[src/rtl/bus_arbiter_pkg.sv]
// Shared definitions for the shared-bus arbiter: limits, state encodings and
// small helpers used by the arbiter top and its round-robin picker.
package bus_arbiter_pkg;

   localparam int unsigned BUS_MAX_MASTERS = 8;
   localparam int unsigned BUS_WD_WIDTH    = 16;
   localparam int unsigned BUS_IDX_WIDTH   = 3;

   localparam logic [1:0] BUS_ARB_IDLE       = 2'd0;
   localparam logic [1:0] BUS_ARB_GRANTED    = 2'd1;
   localparam logic [1:0] BUS_ARB_TURNAROUND = 2'd2;

   typedef logic [BUS_IDX_WIDTH-1:0] bus_idx_t;
   typedef logic [BUS_WD_WIDTH-1:0]  bus_wd_t;

   function automatic int unsigned bus_wrap(input int unsigned value, input int unsigned modulus);
      return value % modulus;
   endfunction

endpackage

[src/rtl/bus_arbiter_rr_pick.sv]
// Combinational round-robin picker: first requester scanning circularly from
// last_owner+1, as a one-hot vector plus its encoded index.
module bus_arbiter_rr_pick
   import bus_arbiter_pkg::*;
#(
   parameter int unsigned MASTERS = 4
) (
   input  logic [MASTERS-1:0] i_req,
   input  bus_idx_t           i_last_owner,
   output logic               o_valid,
   output logic [MASTERS-1:0] o_pick,
   output bus_idx_t           o_pick_idx
);

   int unsigned        w_start;
   int unsigned        w_off;
   int unsigned        w_idx;
   logic               w_found;
   logic [MASTERS-1:0] w_rot;

   always_comb begin
      w_start = bus_wrap(32'(i_last_owner) + 32'd1, MASTERS);

      // Rotate so that bit 0 is the highest-priority master this round.
      w_rot = '0;
      for (int unsigned i = 0; i < MASTERS; i++) begin
         for (int unsigned k = 0; k < MASTERS; k++) begin
            if (k == bus_wrap(w_start + i, MASTERS)) begin
               w_rot[i] = i_req[k];
            end
         end
      end

      w_found = 1'b0;
      w_off   = 0;
      for (int unsigned i = 0; i < MASTERS; i++) begin
         if (!w_found && w_rot[i]) begin
            w_found = 1'b1;
            w_off   = i;
         end
      end

      w_idx      = bus_wrap(w_start + w_off, MASTERS);
      o_valid    = w_found;
      o_pick_idx = BUS_IDX_WIDTH'(w_idx);
      o_pick     = '0;
      for (int unsigned k = 0; k < MASTERS; k++) begin
         o_pick[k] = w_found && (k == w_idx);
      end
   end

endmodule

[src/rtl/bus_arbiter.sv]
// Round-robin shared-bus arbiter with a turnaround cycle between owners and a
// watchdog that forces completion of unacknowledged transfers.
module bus_arbiter
   import bus_arbiter_pkg::*;
#(
   parameter int unsigned MASTERS        = 4,
   parameter int unsigned TIMEOUT_CYCLES = 255
) (
   input  logic               clk,
   input  logic               rst,
   input  logic [MASTERS-1:0] bus_req,
   output logic [MASTERS-1:0] bus_grant,
   input  logic               rd_bus,
   input  logic               wr_bus,
   input  logic               fc_bus,
   output logic               fc_force,
   output logic               timeout_err,
   output logic [2:0]         timeout_master,
   output logic               bus_busy
);

   localparam bus_wd_t LP_WD_LIMIT = BUS_WD_WIDTH'(TIMEOUT_CYCLES - 1);

   logic [1:0]               r_state;
   bus_idx_t                 r_owner;
   bus_idx_t                 r_last_owner;
   bus_wd_t                  r_wd;
   logic [MASTERS-1:0]       r_grant;
   logic                     r_busy;
   logic                     r_fc_force;
   logic                     r_timeout_err;
   bus_idx_t                 r_timeout_master;

   logic [BUS_MAX_MASTERS-1:0] w_req_ext;
   logic                       w_owner_req;
   logic                       w_stall;
   logic                       w_limit;
   logic                       w_valid;
   logic [MASTERS-1:0]         w_pick;
   bus_idx_t                   w_pick_idx;

   bus_arbiter_rr_pick #(
      .MASTERS(MASTERS)
   ) u_rr_pick (
      .i_req        (bus_req),
      .i_last_owner (r_last_owner),
      .o_valid      (w_valid),
      .o_pick       (w_pick),
      .o_pick_idx   (w_pick_idx)
   );

   always_comb begin
      w_req_ext = '0;
      for (int unsigned i = 0; i < MASTERS; i++) begin
         w_req_ext[i] = bus_req[i];
      end
      w_owner_req = w_req_ext[r_owner];
      // Owner's request is part of the condition so that leaving GRANTED clears wd.
      w_stall = (r_state == BUS_ARB_GRANTED) && w_owner_req && (rd_bus || wr_bus) && !fc_bus;
      w_limit = (r_wd == LP_WD_LIMIT);
   end

   always_ff @(posedge clk or negedge rst) begin
      if (!rst) begin
         r_state      <= BUS_ARB_IDLE;
         r_owner      <= '0;
         r_last_owner <= BUS_IDX_WIDTH'(MASTERS - 1);
         r_grant      <= '0;
         r_busy       <= 1'b0;
      end else begin
         case (r_state)
            BUS_ARB_IDLE: begin
               if (w_valid) begin
                  r_grant      <= w_pick;
                  r_busy       <= 1'b1;
                  r_owner      <= w_pick_idx;
                  r_last_owner <= w_pick_idx;
                  r_state      <= BUS_ARB_GRANTED;
               end
            end
            BUS_ARB_GRANTED: begin
               if (!w_owner_req) begin
                  r_grant <= '0;
                  r_busy  <= 1'b0;
                  r_state <= BUS_ARB_TURNAROUND;
               end
            end
            BUS_ARB_TURNAROUND: begin
               r_state <= BUS_ARB_IDLE;
            end
            default: begin
               r_grant <= '0;
               r_busy  <= 1'b0;
               r_state <= BUS_ARB_IDLE;
            end
         endcase
      end
   end

   always_ff @(posedge clk or negedge rst) begin
      if (!rst) begin
         r_wd             <= '0;
         r_fc_force       <= 1'b0;
         r_timeout_err    <= 1'b0;
         r_timeout_master <= '0;
      end else begin
         r_fc_force    <= 1'b0;
         r_timeout_err <= 1'b0;
         if (w_stall && w_limit) begin
            r_wd             <= '0;
            r_fc_force       <= 1'b1;
            r_timeout_err    <= 1'b1;
            r_timeout_master <= r_owner;
         end else if (w_stall) begin
            r_wd <= r_wd + 16'd1;
         end else begin
            r_wd <= '0;
         end
      end
   end

   assign bus_grant      = r_grant;
   assign bus_busy       = r_busy;
   assign fc_force       = r_fc_force;
   assign timeout_err    = r_timeout_err;
   assign timeout_master = r_timeout_master;

endmodule

[config.mk]
export PLATFORM = ihp-sg13g2
export DESIGN_NAME = bus_arbiter
export DESIGN_NICKNAME = d
export VERILOG_FILES = /design/src/rtl/bus_arbiter_pkg.sv /design/src/rtl/bus_arbiter_rr_pick.sv /design/src/rtl/bus_arbiter.sv
export SDC_FILE = /design/constraint.sdc
export NUM_CORES = 1
export LEC_CHECK = 0
export BUFFER_PORTS_ARGS = -buffer_cell sg13g2_buf_2
export CORE_UTILIZATION = 51
export CTS_BUF_LIST = sg13g2_buf_16
export DETAILED_ROUTE_END_ITERATION = 8
export HOLD_SLACK_MARGIN = 0.15
export PLACE_DENSITY = 0.76
export SYNTH_ARGS = -nofsm -noshare
export SYNTH_HDL_FRONTEND = slang
export SYNTH_SLANG_ARGS = --single-unit
[constraint.sdc]
create_clock -name clk -period 1.1 [get_ports clk]
set_input_delay 0.33 -clock clk [delete_from_list [all_inputs] [get_ports clk]]
set_output_delay 0.33 -clock clk [all_outputs]
set_load 0.01 [all_outputs]
[ihp-sg13g2_excerpts/config.mk]
# Some lines of ihp-sg13g2/config.mk
# The design's config.mk overrides what is set with ?=.
export DONT_USE_CELLS += \
sg13g2_lgcp_1 \
sg13g2_sighold \
sg13g2_slgcp_1 \
sg13g2_dfrbp_2
export IO_PLACER_V ?= Metal2
export IO_PLACER_H ?= Metal3
export CORE_MARGIN ?= 17.5
export PLACE_DENSITY ?= 0.65
export MIN_ROUTING_LAYER    ?= Metal2
export MAX_ROUTING_LAYER    ?= Metal5
[ihp-sg13g2_excerpts/tech.lef]
# Some lines of ihp-sg13g2/lef/sg13g2_tech.lef
LAYER Metal2
  TYPE ROUTING ;
  DIRECTION VERTICAL ;
  PITCH 0.48 ;
  WIDTH 0.20 ;
END Metal2
LAYER Metal3
  TYPE ROUTING ;
  DIRECTION HORIZONTAL ;
  PITCH 0.42 ;
  WIDTH 0.20 ;
END Metal3
LAYER Metal4
  TYPE ROUTING ;
  DIRECTION VERTICAL ;
  PITCH 0.48 ;
  WIDTH 0.20 ;
END Metal4
LAYER Metal5
  TYPE ROUTING ;
  DIRECTION HORIZONTAL ;
  PITCH 0.42 ;
  WIDTH 0.20 ;
END Metal5
# Some lines of ihp-sg13g2/lef/sg13g2_stdcell.lef
SITE CoreSite
  CLASS CORE ;
  SIZE 0.48 BY 3.78 ;
END CoreSite
[ihp-sg13g2_excerpts/setRC.tcl]
# Some lines of ihp-sg13g2/setRC.tcl
# Resistance in kohm and capacitance in pF, per um of wire. Final timing uses extracted values instead.
set_layer_rc -layer Metal2 -resistance 2.53519E-03 -capacitance 1.69121E-04
set_layer_rc -layer Metal3 -resistance 1.54329E-03 -capacitance 1.82832E-04
set_layer_rc -layer Metal4 -resistance 6.31424E-04 -capacitance 1.66454E-04
set_layer_rc -layer Metal5 -resistance 6.84051E-04 -capacitance 8.57431E-05
set_wire_rc -signal -resistance 2.07259E-03 -capacitance 1.73072E-04
set_wire_rc -clock -resistance 2.48603E-03 -capacitance 1.44812E-04
[ihp-sg13g2_excerpts/cells.lib]
/* Excerpt of the cell library that the flow read, with its values unchanged. Cells: for some kinds
   of gate, the type with the most instances after synthesis of run 1. It also covers part of the
   worst setup path after synthesis of run 1. Some of that path's arcs have their delay table, with
   only the index points near the path's slews and loads. Everything else is left out. */
/* ihp-sg13g2/lib/sg13g2_stdcell_typ_1p20V_25C.lib */
library (sg13g2_stdcell_typ_1p20V_25C) {
  delay_model : table_lookup;
  capacitive_load_unit (1,pf);
  leakage_power_unit : "1pW";
  time_unit : "1ns";
  voltage_unit : "1V";
  nom_temperature : 25;
  nom_voltage : 1.2;
  operating_conditions (sg13g2_stdcell_typ_1p20V_25C) {
    process : 1;
    temperature : 25;
    voltage : 1.2;
  }
  lu_table_template (TIMING_DELAY_7x7ds1) {
    variable_1 : input_net_transition;
    variable_2 : total_output_net_capacitance;
  }
  cell (sg13g2_buf_1) {
    area : 7.2576;
    pin (X) {
      direction : "output";
      function : "A";
      timing () {
        related_pin : "A";
        timing_sense : positive_unate;
        timing_type : combinational;
        cell_fall (TIMING_DELAY_7x7ds1) {
          index_1 ("0.0186, 0.0966");
          index_2 ("0.0234, 0.039, 0.0648");
          values ( \
            "0.107891, 0.142774, 0.200168", \
            "0.142136, 0.177085, 0.234525" \
          );
        }
      }
    }
    pin (A) {
      direction : "input";
      capacitance : 0.00226339;
      rise_capacitance : 0.00229273;
      fall_capacitance : 0.00223405;
    }
  }
  cell (sg13g2_dfrbpq_1) {
    area : 48.9888;
    cell_leakage_power : 510.516;
    pin (Q) {
      direction : "output";
      function : "IQ";
    }
    pin (CLK) {
      direction : "input";
      capacitance : 0.00276968;
      rise_capacitance : 0.00296935;
      fall_capacitance : 0.00253673;
    }
    pin (D) {
      direction : "input";
      capacitance : 0.00141962;
      rise_capacitance : 0.00140953;
      fall_capacitance : 0.00142972;
    }
    pin (RESET_B) {
      direction : "input";
      capacitance : 0.00508666;
      rise_capacitance : 0.00509659;
      fall_capacitance : 0.00507838;
    }
    ff (IQ,IQN) {
      clear : "RESET_B'";
      clocked_on : "CLK";
      next_state : "D";
    }
  }
  cell (sg13g2_mux4_1) {
    area : 38.1024;
    pin (X) {
      direction : "output";
      function : "(A0*(!S0*!S1))+(A1*(S0*!S1))+(A2*(!S0*S1))+(A3*(S0*S1))";
      timing () {
        related_pin : "A2";
        timing_sense : positive_unate;
        timing_type : combinational;
        cell_rise (TIMING_DELAY_7x7ds1) {
          index_1 ("0.0186, 0.0966");
          index_2 ("0.001, 0.0234, 0.039");
          values ( \
            "0.14247, 0.223085, 0.268214", \
            "0.176387, 0.257096, 0.302233" \
          );
        }
      }
    }
    pin (A0) {
      direction : "input";
      capacitance : 0.0027824;
      rise_capacitance : 0.00282588;
      fall_capacitance : 0.00273892;
    }
    pin (A1) {
      direction : "input";
      capacitance : 0.00275974;
      rise_capacitance : 0.00280055;
      fall_capacitance : 0.00271894;
    }
    pin (A2) {
      direction : "input";
      capacitance : 0.00278105;
      rise_capacitance : 0.0028228;
      fall_capacitance : 0.0027393;
    }
    pin (A3) {
      direction : "input";
      capacitance : 0.00284281;
      rise_capacitance : 0.00288339;
      fall_capacitance : 0.00280222;
    }
    pin (S0) {
      direction : "input";
      capacitance : 0.00824878;
      rise_capacitance : 0.00983066;
      fall_capacitance : 0.0066669;
    }
    pin (S1) {
      direction : "input";
      capacitance : 0.00501805;
      rise_capacitance : 0.0050733;
      fall_capacitance : 0.0049628;
    }
  }
  cell (sg13g2_nand2_2) {
    area : 10.8864;
    pin (Y) {
      direction : "output";
      function : "!(A*B)";
      timing () {
        related_pin : "A";
        timing_sense : negative_unate;
        timing_type : combinational;
        cell_fall (TIMING_DELAY_7x7ds1) {
          index_1 ("0.0186, 0.0966");
          index_2 ("0.001, 0.0468");
          values ( \
            "0.027759, 0.128487", \
            "0.0486642, 0.169885" \
          );
        }
      }
    }
    pin (A) {
      direction : "input";
      capacitance : 0.00559162;
      rise_capacitance : 0.00568422;
      fall_capacitance : 0.00549903;
    }
    pin (B) {
      direction : "input";
      capacitance : 0.00571313;
      rise_capacitance : 0.00595231;
      fall_capacitance : 0.00547395;
    }
  }
  cell (sg13g2_nor2_1) {
    area : 7.2576;
    cell_leakage_power : 82.9235;
    pin (Y) {
      direction : "output";
      function : "!(A+B)";
      timing () {
        related_pin : "A";
        timing_sense : negative_unate;
        timing_type : combinational;
        cell_rise (TIMING_DELAY_7x7ds1) {
          index_1 ("0.0186, 0.0966, 0.174");
          index_2 ("0.001, 0.0234, 0.039");
          values ( \
            "0.0419479, 0.172917, 0.262696", \
            "0.0656106, 0.20404, 0.294121", \
            "0.078468, 0.231196, 0.322426" \
          );
        }
      }
    }
    pin (A) {
      direction : "input";
      capacitance : 0.00304068;
      rise_capacitance : 0.00301218;
      fall_capacitance : 0.00306918;
    }
    pin (B) {
      direction : "input";
      capacitance : 0.00291906;
      rise_capacitance : 0.00299277;
      fall_capacitance : 0.00284534;
    }
  }
  cell (sg13g2_or2_1) {
    area : 9.072;
    pin (X) {
      direction : "output";
      function : "(A+B)";
      timing () {
        related_pin : "B";
        timing_sense : positive_unate;
        timing_type : combinational;
        cell_fall (TIMING_DELAY_7x7ds1) {
          index_1 ("0.0966, 0.174");
          index_2 ("0.001, 0.0234");
          values ( \
            "0.117977, 0.183621", \
            "0.140645, 0.207804" \
          );
        }
      }
    }
    pin (A) {
      direction : "input";
      capacitance : 0.00246875;
      rise_capacitance : 0.0024593;
      fall_capacitance : 0.00247819;
    }
    pin (B) {
      direction : "input";
      capacitance : 0.00229712;
      rise_capacitance : 0.00234896;
      fall_capacitance : 0.00224527;
    }
  }
  cell (sg13g2_xor2_1) {
    area : 14.5152;
    cell_leakage_power : 184.817;
    pin (X) {
      direction : "output";
      function : "(A^B)";
    }
    pin (A) {
      direction : "input";
      capacitance : 0.00574527;
      rise_capacitance : 0.00581365;
      fall_capacitance : 0.00567688;
    }
    pin (B) {
      direction : "input";
      capacitance : 0.00513561;
      rise_capacitance : 0.00521677;
      fall_capacitance : 0.00505445;
    }
  }
}
# == Yosys cells after proc, flatten, opt, wreduce, memory -nomap -nowiden ==
# Index checks and enable logic that the tools add are counted.
# totals
register_bits,30
inputBits,9
out_inout_bits,10
wordCells,98
# classes
magnitude_cmp,1
n_reduce_logical,25
n_addsub,6
n_eq_ne,20
muxes,37
n_bitwise,1
# ops
operator,n
zero test 32 bit,5
two-way mux 16 bit,2
two-way mux 1 bit,25
"equality test 2 bit, first input constant",10
"adder 16 x 1 -> 16 bit, second input constant",1
"equality test 16 x 8 -> 1 bit, second input constant",1
case mux 4 bit (3 select lines),1
logical AND 1 bit,11
"equality test 1 x 2 -> 1 bit, first input constant",5
two-way mux 2 bit,4
two-way mux 4 bit,2
"adder 2 x 1 -> 2 bit, second input constant",2
"adder 2 bit, second input constant",2
zero test 1 bit,4
"less-than comparator 2 x 4 -> 1 bit, second input constant",1
case mux 2 bit (2 select lines),1
AND reduction 2 bit,2
case mux 1 bit (3 select lines),1
AND reduction 3 bit,1
adder 2 bit,1
binary-select mux 1 bit (select 2 bit),1
"equality test 2 x 1 -> 1 bit, second input constant",1
"equality test 2 bit, second input constant",1
zero test 2 bit,1
4 further kinds,4

# == Depth between registers and ports, before layout ==
# Gate-level depths: netlist of run 1.
# logic_depth
depth_word,21
ltp_mapped,6
depth_no_buf,5

# == Modules after synthesis ==
# A second synthesis of run 1 with hierarchy kept.
# unflattened
hier_cells,188
hier_area_um2,3142.4
# modules_own_cells
module,instances,area_per_inst_um2,seq_area_each_um2,cells_each
bus_arbiter,1,2770.6,1567.6,148
bus_arbiter_rr_pick,1,371.8,0.0,40

# == Worst setup path after synthesis of run 1 ==
# OpenSTA, ideal clock, no wires.
# synth_path
path_kind,in2reg
from,input bus_req[1]
to,register r_wd[1]
stages,5
setup_time_ps,121
arrival_time_ps,939
path_buffers,1
path_slack_ps,40
path_cell_list,mux4_1 > nand2_2 > or2_1 > buf_1 > nor2_1
# synth_via
elab_chain_len,7
# synth_lines
item,line_no,text
start: declaration,bus_arbiter.sv:11,"input logic [MASTERS-1:0] bus_req,"
binary-select mux 1 bit (select 2 bit) (*),bus_arbiter.sv:57,w_owner_req = w_req_ext[r_owner];
two-way mux 1 bit (not written as such) (*),bus_arbiter.sv:57,
logical AND 1 bit (*) (3 in series),bus_arbiter.sv:59,w_stall = (r_state == BUS_ARB_GRANTED) && w_owner_req && (rd_bus || wr_bus) && !fc_bus;
two-way mux 16 bit / logical AND 1 bit (equally long branches),"bus_arbiter.sv:114, bus_arbiter.sv:109",
two-way mux 16 bit (*),bus_arbiter.sv:109,if (w_stall && w_limit) begin
end signal: assignment,bus_arbiter.sv:115,r_wd <= r_wd + 16'd1;
end: declaration,bus_arbiter.sv:27,bus_wd_t r_wd;
# Every way passes the cells marked *; elsewhere a longest branch is shown, timed or not. The select of a mux whose other input is x is not followed.
# A chain may end at the register's enable or synchronous reset.

# == Final worst setup path of run 1 ==
# layout_path
from,register r_wd[7]
to,register r_timeout_master[1] (netlist: timeout_master[1])
# layout_via
elab_chain_len,2
# layout_lines
item,line_no,text
equality test 16 x 8 -> 1 bit,bus_arbiter.sv:60,w_limit = (r_wd == LP_WD_LIMIT);
logical AND 1 bit,bus_arbiter.sv:109,
end signal: assignment,bus_arbiter.sv:113,r_timeout_master <= r_owner;
end: declaration,bus_arbiter.sv:32,bus_idx_t r_timeout_master;
# No other way between the ends.

# == Cells and area after synthesis of run 1, for the excerpt's cell types ==
# synth_cell_usage
cell_type,n,area_um2
dfrbpq_1,30,1469.7
nor2_1,26,188.7
xor2_1,9,130.6
buf_1,4,29.0
mux4_1,1,38.1
nand2_2,1,10.9
or2_1,1,9.1
types not in the excerpt (21),77,785.6
all cells,149,2661.7

# == Worst setup path after synthesis of run 1, arc by arc ==
# OpenSTA, ideal clock, no wires.
# synth_launch
path_kind,in2reg
port_arrival_ns,0.3300
# synth_path_arcs
cell_type,pins,edges,input_transition_ns,output_load_pF,cell_delay_ns,out_arrival_ns
mux4_1,A2 -> X,rise -> rise,0.0000,0.0175,0.1937,0.5237
nand2_2,A -> Y,rise -> fall,0.0904,0.0268,0.1144,0.6381
or2_1,B -> X,fall -> fall,0.1015,0.0022,0.1230,0.7611
buf_1,A -> X,fall -> fall,0.0275,0.0243,0.1139,0.8750
nor2_1,A -> Y,fall -> rise,0.0826,0.0014,0.0639,0.9389
# synth_path_end
arrival_time_ns,0.9389
t_required_ns,0.9785
path_slack_ns,0.0396

==> results of run 1 <==
## Yosys cell counts, drive strengths merged
| library cell | number | area, µm² |
|---|---|---|
| and3 | 2 | 25.40 |
| dfrbpq | 30 | 1470 |
| nand3 | 7 | 63.50 |
| tielo | 1 | 7.258 |
| mux4 | 1 | 38.10 |
| and2 | 1 | 9.072 |
| nand2 | 10 | 76.20 |
| mux2 | 2 | 36.29 |
| or2 | 1 | 9.072 |
| a21oi | 6 | 54.43 |
| inv | 8 | 43.55 |
| buf | 5 | 52.62 |
| nor2 | 27 | 199.6 |
| o21ai | 9 | 81.65 |
| nor3 | 4 | 36.29 |
| nor4 | 2 | 32.66 |
| xnor2 | 7 | 101.6 |
| and4 | 1 | 14.52 |
| xor2 | 9 | 130.6 |
| nand4 | 4 | 43.55 |
| nand2b | 6 | 54.43 |
| a221oi | 1 | 14.52 |
| a21o | 3 | 38.10 |
| or4 | 2 | 29.03 |
## worst max path at each step
stage	end	slack, ps	cells past startpoint
floorplan	r_wd[1]	40	5
detailed placement	bus_grant[2]	-110	7
CTS	r_wd[7]	10	6
global placement	bus_busy	-50	5
global route	timeout_master[0]	-50	5
finish	timeout_master[1]	30	5
## metrics by stage
step / power, mW / cell area (µm²)
after global placement: 2.470 / 2990
final: 4.153 / 3491
after floorplan: 2.238 / 2662
after CTS: 4.106 / 3409
after global routing: 4.291 / 3491
after detailed placement: 2.507 / 2990
## layout make-up
type	instances	area [µm²]	share of cell area (%)
Timing Repair Buffer	52	428.2	12.27
Tie cell	1	7.258	0.2079
Clock buffer	9	408.2	11.69
Sequential cell	30	1475	42.26
Clock inverter	2	10.89	0.3118
Inverter	8	43.55	1.247
Multi-Input combinational cell	105	1118	32.02
## cells by family after synthesis
group,after synthesis,share of synthesized area (%)
compound gates,19,7.089
xor+xnor,16,8.725
buf+inv,13,3.613
flops,30,55.21
mux,3,2.795
other cells,1,0.2727
simple gates,67,22.29
## metal layers
layer / global-route usage [%] / vias up
Metal4: 0.2981 / 0
Metal2: 15.84 / 544
Metal1: - / 639
Metal5: 0 / -
Metal3: 9.539 / 26
## timing repair
item,in CTS,in global routing
setup endpoints to repair,0,14
resized for setup,0,11
hold buffers,0,0
hold endpoints to repair,0,0
setup buffers,0,5
## worst register-to-register path, stage by stage (launching register included)
cell      delay [ps]
dfrbpq_1         180
nand4_1          120
buf_2            120
nor4_2           170
and3_2           200
mux2_1           170
## state kept, by name, summed over array words and instances, names as in the netlist
| register | cells |
|---|---|
| r_wd | 16 |
| bus_grant | 4 |
| r_last_owner | 2 |
| r_owner | 2 |
| r_state | 2 |
| timeout_master | 2 |
| bus_busy | 1 |
| timeout_err | 1 |
## power breakdown
part | internal [mW] | total (mW) | switching (mW)
Clock | 1.19 | 1.58 | 0.389
Combinational | 0.314 | 0.684 | 0.370
Sequential | 1.77 | 1.89 | 0.125
Total | 3.27 | 4.15 | 0.884
==> impl_metrics.csv, run 1 <==
group,metric,value,unit
status,status,"finished, final reports clean",
placed_design,portBuffers,17,
timing,drv_fanout,0,
critical_path,end_kind,"register",
placed_design,pre_cts_slack,-114.5,ps
critical_path,r2r_end,"timeout_master[1]",
cells_and_area,syn_to_final_growth,31.15,%
timing,period_share,97.61,%
timing,hold_viol,0,
global_route,grt_max_degree,9,
critical_path,crit_path_max_fanout,3,
yosys,syn-num-nets,158,
clock_network,ctsRootBufferMaster,"buf_16",
power_and_ir_drop,irDropWorstVdd,9.062,mV
job,drv_cap,0,
route,routedWlPerCell,22.60,µm
floorplan,die_w,107.2,µm
route,maxUsedRoutingLayer,"Metal4",
floorplan,nWellTaps,0,
route,metal3_length,1929,µm
global_route,first_global_vias,1270,
clock_network,insertion_delay,160,ps
route,vias_per_cell,5.841,
timing,final-max-slew-violation-count,0,
power_and_ir_drop,power_density,1190,nW/µm²
route,routed-wl-metal4,140,µm
route,drc,0,
route,routedLengthmetal2,2608,µm
power_and_ir_drop,p_leak,115.1,nW
critical_path,cp_data_required_time,1140,ps
timing,slew_headroom,90.06,%
timing,hold_slack,272.5,ps
cells_and_area,nNetsFinal,216,
worst_hold_path,hp-start,"r_wd[0]",
critical_path,path_buf_inv,1,
critical_path,reg2reg_setup_slack,30,ps
cells_and_area,layout_common_cells,"dfrbpq_1, buf_1, nor2_1, buf_2, inv_1",
floorplan,die_h,107.2,µm
timing,period_needed,1074,ps
clock_network,cts_tree,"built",
worst_hold_path,min_path_cells,1,
placed_design,place_inst,191,
timing,rsz0062_at_grt,"true",
timing,clock-skew-final,4.194,ps
route,dr.pass1.iters,4,
timing,fmax,931.3,MHz
global_route,grtUsageTotal,6.220,%
critical_path,worst_setup_path_start_kind,"register",
route,num_vias,1209,
route,totalWireLength,4678,µm
timing,finalSetupViolCount,0,
clock_network,htree_levels,3,
floorplan,core,4866,µm²
critical_path,worstSetupPathType,"reg2reg",
timing,worst_slack,26.24,ps
cells_and_area,antenna_cells,0,
timing,tightest_slew,249.3,ps
clock_network,numCtsBuffers,9,
floorplan,rows,18,
critical_path,r2r-start,"r_wd[7]",
clock_network,path_clk_slew,20,ps
clock_network,cts_sinks,30,
worst_hold_path,hold_class,"reg2reg",
cells_and_area,drive_above_1_share,22.22,%
critical_path,r2r_cells,5,
floorplan,start_util,54.70,%
yosys,yosys_warnings,1,
cells_and_area,fin_cells,207,
critical_path,cpPeakStageDelay,200,ps
critical_path,worst_path_dominant_cell_family,"simple AND/OR/NAND/NOR gates",
cells_and_area,fillers,204,
yosys,synthCells,149,
global_route,grt_pass1_wl,7732,µm
critical_path,slowest_stage,"and3_2",
global_route,antenna_found_initial,0,
critical_path,crit_arrival,1110,ps
yosys,syn-cell-area,2662,µm²
route,antenna_left,0,
yosys,ys_types,28,
critical_path,crit_path_start,"r_wd[7]",
clock_network,clock_path_buffers,2,
yosys,ys_seq_area_share,55.21,%
cells_and_area,utilization,71.74,%
placed_design,gp_congestion,0.4864,
yosys,avgSynthCellArea,17.86,µm²
yosys,ys_ff_latch,30,
timing,setup_tns,0,ps
floorplan,dieArea,11500,µm²
global_route,grt.overflow.total,0,
route,dr.first_iter.drc_count,68,
floorplan,ios,19,
critical_path,crit_chain,"nand4_1 -> buf_2 -> nor4_2 -> and3_2 -> mux2_1",
worst_hold_path,min_to,"r_wd[0]",
placed_design,dpl.hpwl,3379,µm
Note: power is estimated with default switching activity, not from simulation.
==> run 2, diff against run 1 <==
--- a/config.mk
+++ b/config.mk
@@ -6,11 +6,13 @@
 export NUM_CORES = 1
 export LEC_CHECK = 0
 export BUFFER_PORTS_ARGS = -buffer_cell sg13g2_buf_2
+export CAP_MARGIN = 20
 export CORE_UTILIZATION = 51
 export CTS_BUF_LIST = sg13g2_buf_16
 export DETAILED_ROUTE_END_ITERATION = 8
 export HOLD_SLACK_MARGIN = 0.15
 export PLACE_DENSITY = 0.76
+export SETUP_SLACK_MARGIN = 0.3
 export SYNTH_ARGS = -nofsm -noshare
 export SYNTH_HDL_FRONTEND = slang
 export SYNTH_SLANG_ARGS = --single-unit
==> impl_metrics.csv, run 2 (synthesized netlist as in run 1, its figures left out) <==
group,metric,value,unit
clock_network,cts_tree,"built",
critical_path,end_kind,"register",
timing,period_needed,1214,ps
timing,final-max-slew-violation-count,0,
floorplan,start_util,54.70,%
critical_path,worst_setup_path_start_kind,"register",
timing,drv_fanout,0,
worst_hold_path,min_to,"bus_grant[1]",
route,routedWlPerCell,28.94,µm
critical_path,r2r_end,"timeout_master[0]",
cells_and_area,syn_to_final_growth,52.01,%
global_route,grt_max_degree,9,
route,drc,0,
cells_and_area,largest-register,"r_wd",
clock_network,insertion_delay,160,ps
worst_hold_path,hold_class,"reg2reg",
critical_path,r2r_cells,5,
critical_path,crit_arrival,1250,ps
floorplan,dieArea,11500,µm²
cells_and_area,drive_above_1_share,39.65,%
route,dr.first_iter.drc_count,142,
status,status,"complete, but fails checks",
cells_and_area,largest_reg_flops,16,
clock_network,path_clk_slew,20,ps
route,dr.pass1.iters,4,
power_and_ir_drop,p_sw,1.092,mW
clock_network,htree_levels,3,
timing,hold_viol,0,
power_and_ir_drop,power_density,1151,nW/µm²
power_and_ir_drop,clkPwrFrac,35.2,%
timing,finalSetupViolCount,16,
placed_design,pre_cts_slack,-98.75,ps
cells_and_area,antenna_cells,0,
power_and_ir_drop,power.total,4.656,mW
placed_design,gp_congestion,0.4532,
floorplan,die_w,107.2,µm
clock_network,clock_path_buffers,2,
power_and_ir_drop,pwr-share-seq,40.9,%
cells_and_area,layout_commonest_cell,"buf_1",
floorplan,core,4866,µm²
floorplan,rows,18,
global_route,grt.overflow.total,0,
floorplan,ios,19,
power_and_ir_drop,p_leak,98.67,nW
timing,worst_slack,-114.4,ps
power_and_ir_drop,swShare,23.46,%
critical_path,r2r-start,"r_wd[4]",
placed_design,portBuffers,17,
timing,clock-skew-final,1.644,ps
placed_design,place_inst,185,
route,vias_per_cell,6.185,
timing,setup_tns,-1059,ps
timing,tightest_slew,245.4,ps
global_route,grtUsageTotal,7.680,%
timing,slew_headroom,90.21,%
clock_network,ctsRootBufferMaster,"buf_16",
timing,fmax,823.4,MHz
clock_network,cts_sinks,30,
global_route,antenna_found_initial,0,
global_route,grt_pass1_wl,9374,µm
critical_path,reg2reg_setup_slack,-110,ps
clock_network,numCtsBuffers,9,
route,num_vias,1404,
placed_design,dpl.hpwl,3368,µm
status,violations,"setup timing",
floorplan,die_h,107.2,µm
critical_path,cpPeakStageDelay,210,ps
cells_and_area,fillers,143,
timing,rsz0062_at_grt,"true",
cells_and_area,nNetsFinal,231,
timing,period_share,110.4,%
cells_and_area,layout_common_cells,"buf_1, buf_2, dfrbpq_1, nor2_2, inv_1",
critical_path,crit_path_max_fanout,3,
cells_and_area,fin_cells,227,
critical_path,cp_data_required_time,1140,ps
critical_path,crit_chain,"nand4_1 -> buf_1 -> nor4_2 -> and3_2 -> mux2_1",
global_route,first_global_vias,1380,
critical_path,worstSetupPathType,"reg2reg",
route,totalWireLength,6569,µm
worst_hold_path,hp-start,"bus_grant[1]",
power_and_ir_drop,intPower,3.564,mW
job,drv_cap,0,
worst_hold_path,min_path_cells,2,
power_and_ir_drop,irDropWorstVdd,7.363,mV
route,antenna_left,0,
floorplan,nWellTaps,0,
critical_path,slowest_stage,"and3_2",
power_and_ir_drop,power_frac_comb,23.9,%
clock_network,hold_buffers,0,
[run 2: cell types whose count changed in the layout (fill, tap and decap cells not counted), sizes merged]
| cell | change |
|---|---|
| buf | +15 |
| inv | +5 |
[run 2: layout make-up]
| class | instances | area [µm²] | area share, % |
|---|---|---|---|
| inverter | 8 | 45.36 | 1.121 |
| timing repair buffer | 67 | 836.4 | 20.67 |
| clock buffer | 9 | 408.2 | 10.09 |
| sequential | 30 | 1488 | 36.77 |
| tie | 1 | 7.258 | 0.1794 |
| clock inverter | 7 | 38.10 | 0.9417 |
| multi-input combinational | 105 | 1223 | 30.22 |
[run 2: worst max path at each step]
stage                from                end  slack [ps]  cells after the start
6_report          r_wd[4]  timeout_master[0]        -110                      5
5_1_grt           r_wd[4]  timeout_master[1]        -180                      5
4_1_cts           r_wd[5]  timeout_master[0]           9                      5
3_5_place_dp   bus_req[3]       bus_grant[3]        -100                      5
3_3_place_gp   bus_req[3]       bus_grant[3]         -60                      5
2_1_floorplan  bus_req[1]            r_wd[4]          80                      5
[run 2: what timing repair did]
| action | in CTS | in global routing |
|---|---|---|
| resized for setup | 32 | 28 |
| setup endpoints to repair | 29 | 30 |
| pin swaps | 33 | 18 |
| gates cloned | 0 | 0 |
| setup buffers | 19 | 7 |
[run 2: per-stage QoR]
stage | cell area (µm²) | util, % | hold slack [ps]
after CTS | 3821 | 78.52 | 288.5
after global routing | 4046 | 83.15 | 299.4
after global placement | 3008 | 61.82 | 270.3
after floorplan | 2732 | - | 250.4
final | 4046 | 83.15 | 285.3
after detailed placement | 3008 | 61.82 | 277.2
[run 2: power groups by stage]
stage	Combinational [mW]	Sequential, mW	Clock, mW
2_1_floorplan	0.398	1.87	0
3_3_place_gp	0.620	1.87	0
3_5_place_dp	0.639	1.88	0
4_1_cts	0.805	1.89	1.63
5_1_grt	1.19	1.93	1.70
6_report	1.11	1.91	1.64
[run 2: critical path, delay by kind of cell (launching register included)]
kind                   cells  cell delay (ps)
flip-flops                 1              200
multiplexers               1              170
AND/OR/NAND/NOR            3              590
buffers and inverters      1              130
[run 2: metal layers]
layer / vias to the layer above / global-route usage, % / wire [µm] / share of wire [%]
Metal5: - / 0 / 0 / 0
Metal4: 0 / 0.2981 / 443 / 6.7
Metal3: 64 / 9.766 / 2422 / 37
Metal2: 663 / 22.27 / 3703 / 56
Metal1: 677 / - / - / -
==> run 3, diff against run 2 <==
--- a/config.mk
+++ b/config.mk
@@ -12,6 +12,7 @@
 export DETAILED_ROUTE_END_ITERATION = 8
 export HOLD_SLACK_MARGIN = 0.15
 export PLACE_DENSITY = 0.76
+export RECOVER_POWER = 25
 export SETUP_SLACK_MARGIN = 0.3
 export SYNTH_ARGS = -nofsm -noshare
 export SYNTH_HDL_FRONTEND = slang
==> impl_metrics.csv, run 3 (synthesized netlist as in run 1, its figures left out) <==
group,metric,value,unit
floorplan,ios,19,
timing,worst_slack,-114.4,ps
cells_and_area,layout_commonest_cell,"buf_1",
placed_design,dpl.hpwl,3368,µm
timing,period_share,110.4,%
clock_network,hold_buffers,0,
critical_path,crit_arrival,1250,ps
critical_path,end_kind,"register",
critical_path,r2r-start,"r_wd[4]",
global_route,grt_pass1_wl,9374,µm
critical_path,crit_path_max_fanout,3,
global_route,grt.overflow.total,0,
clock_network,ctsRootBufferMaster,"buf_16",
floorplan,dieArea,11500,µm²
timing,slew_headroom,90.21,%
cells_and_area,layout_common_cells,"buf_1, buf_2, dfrbpq_1, nor2_2, inv_1",
cells_and_area,nNetsFinal,231,
clock_network,numCtsBuffers,9,
placed_design,place_inst,185,
cells_and_area,largest_reg_flops,16,
clock_network,htree_levels,3,
cells_and_area,syn_to_final_growth,51.94,%
power_and_ir_drop,irDropWorstVdd,7.363,mV
placed_design,place_area,3008,µm²
floorplan,die_h,107.2,µm
timing,final-max-slew-violation-count,0,
timing,tightest_slew,245.6,ps
status,status,"complete, but fails checks",
timing,setup_tns,-1059,ps
route,antenna_left,0,
clock_network,path_clk_slew,20,ps
floorplan,rows,18,
timing,clock-skew-final,1.644,ps
status,violations,"setup timing",
critical_path,worst_setup_path_start_kind,"register",
timing,rsz0062_at_grt,"true",
floorplan,die_w,107.2,µm
global_route,first_global_vias,1380,
route,vias_per_cell,6.185,
worst_hold_path,min_path_cells,2,
cells_and_area,design_area,4044,µm²
placed_design,gp_congestion,0.4532,
worst_hold_path,hp-start,"bus_grant[1]",
floorplan,core,4866,µm²
job,drv_cap,0,
route,dr.pass1.iters,4,
critical_path,reg2reg_setup_slack,-110,ps
route,num_vias,1404,
timing,finalSetupViolCount,16,
global_route,antenna_found_initial,0,
cells_and_area,fin_cells,227,
timing,fmax,823.4,MHz
clock_network,cts_sinks,30,
placed_design,pre_cts_slack,-98.75,ps
critical_path,cp_data_required_time,1140,ps
route,dr.first_iter.drc_count,149,
floorplan,start_util,54.70,%
timing,drv_fanout,0,
critical_path,crit_chain,"nand4_1 -> buf_1 -> nor4_2 -> and3_2 -> mux2_1",
power_and_ir_drop,power.total,4.656,mW
route,drc,0,
critical_path,cpPeakStageDelay,210,ps
clock_network,clock_path_buffers,2,
worst_hold_path,hold_class,"reg2reg",
critical_path,r2r_end,"timeout_master[0]",
clock_network,insertion_delay,160,ps
route,totalWireLength,6566,µm
cells_and_area,largest-register,"r_wd",
clock_network,cts_tree,"built",
power_and_ir_drop,power_density,1151,nW/µm²
critical_path,r2r_cells,5,
placed_design,portBuffers,17,
route,routedWlPerCell,28.93,µm
cells_and_area,antenna_cells,0,
worst_hold_path,min_to,"bus_grant[1]",
critical_path,worstSetupPathType,"reg2reg",
critical_path,slowest_stage,"and3_2",
timing,hold_viol,0,
cells_and_area,drive_above_1_share,39.21,%
floorplan,nWellTaps,0,
global_route,grtUsageTotal,7.680,%
global_route,grt_max_degree,9,
timing,period_needed,1214,ps
power_and_ir_drop,p_leak,98.60,nW
-- run 3: cell count changes in the layout (fill, tap and decap cells not counted) --
cell / previous run / this run
buf_1: 29 / 30
buf_2: 24 / 23
-- run 3: area by class of cell --
| class | instances | area [µm²] |
|---|---|---|
| clock buffer | 9 | 408.2 |
| clock inverter | 7 | 38.10 |
| fill | 143 | 821.9 |
| inverter | 8 | 45.36 |
| multi-input combinational | 105 | 1223 |
| sequential | 30 | 1488 |
| tie | 1 | 7.258 |
| timing repair buffer | 67 | 834.6 |
-- run 3: how the worst max path moves through the flow --
stage	startpoint	to	slack, ps	depth (start not counted)
finish	r_wd[4]	timeout_master[0]	-110	5
global placement	bus_req[3]	bus_grant[3]	-60	5
detailed placement	bus_req[3]	bus_grant[3]	-100	5
floorplan	bus_req[1]	r_wd[4]	80	5
global route	r_wd[4]	timeout_master[1]	-180	5
CTS	r_wd[5]	timeout_master[0]	9	5
-- run 3: power by group --
part / switching [mW] / internal [mW] / total [mW]
Sequential: 0.127 / 1.78 / 1.91
Combinational: 0.532 / 0.579 / 1.11
Clock: 0.433 / 1.20 / 1.64
Total: 1.09 / 3.56 / 4.66
-- run 3: worst max-delay path, delay by kind of cell (launching register included) --
family | cells | cell delay [ps]
AND/OR/NAND/NOR | 3 | 590
flip-flops | 1 | 200
multiplexers | 1 | 170
buffers and inverters | 1 | 130
-- run 3: stage by stage --
stage	hold slack, ps	util [%]
after floorplan	250.4	-
after global placement	270.3	61.82
after detailed placement	277.2	61.82
after CTS	288.5	78.52
after global routing	299.4	83.11
final	285.3	83.11
-- run 3: metal layers --
| metal | GRT usage [%] | routed length, µm | up-vias | part of all wire, % |
|---|---|---|---|---|
| Metal1 | - | - | 677 | - |
| Metal2 | 22.27 | 3702 | 663 | 56 |
| Metal3 | 9.766 | 2421 | 64 | 37 |
| Metal4 | 0.2981 | 443 | 0 | 6.7 |
| Metal5 | 0 | 0 | - | 0 |
-- run 3: timing repair --
item                       CTS  global route
resized for setup           32            28
pin swaps                   33            18
setup endpoints to repair   29            30
setup buffers               19             7
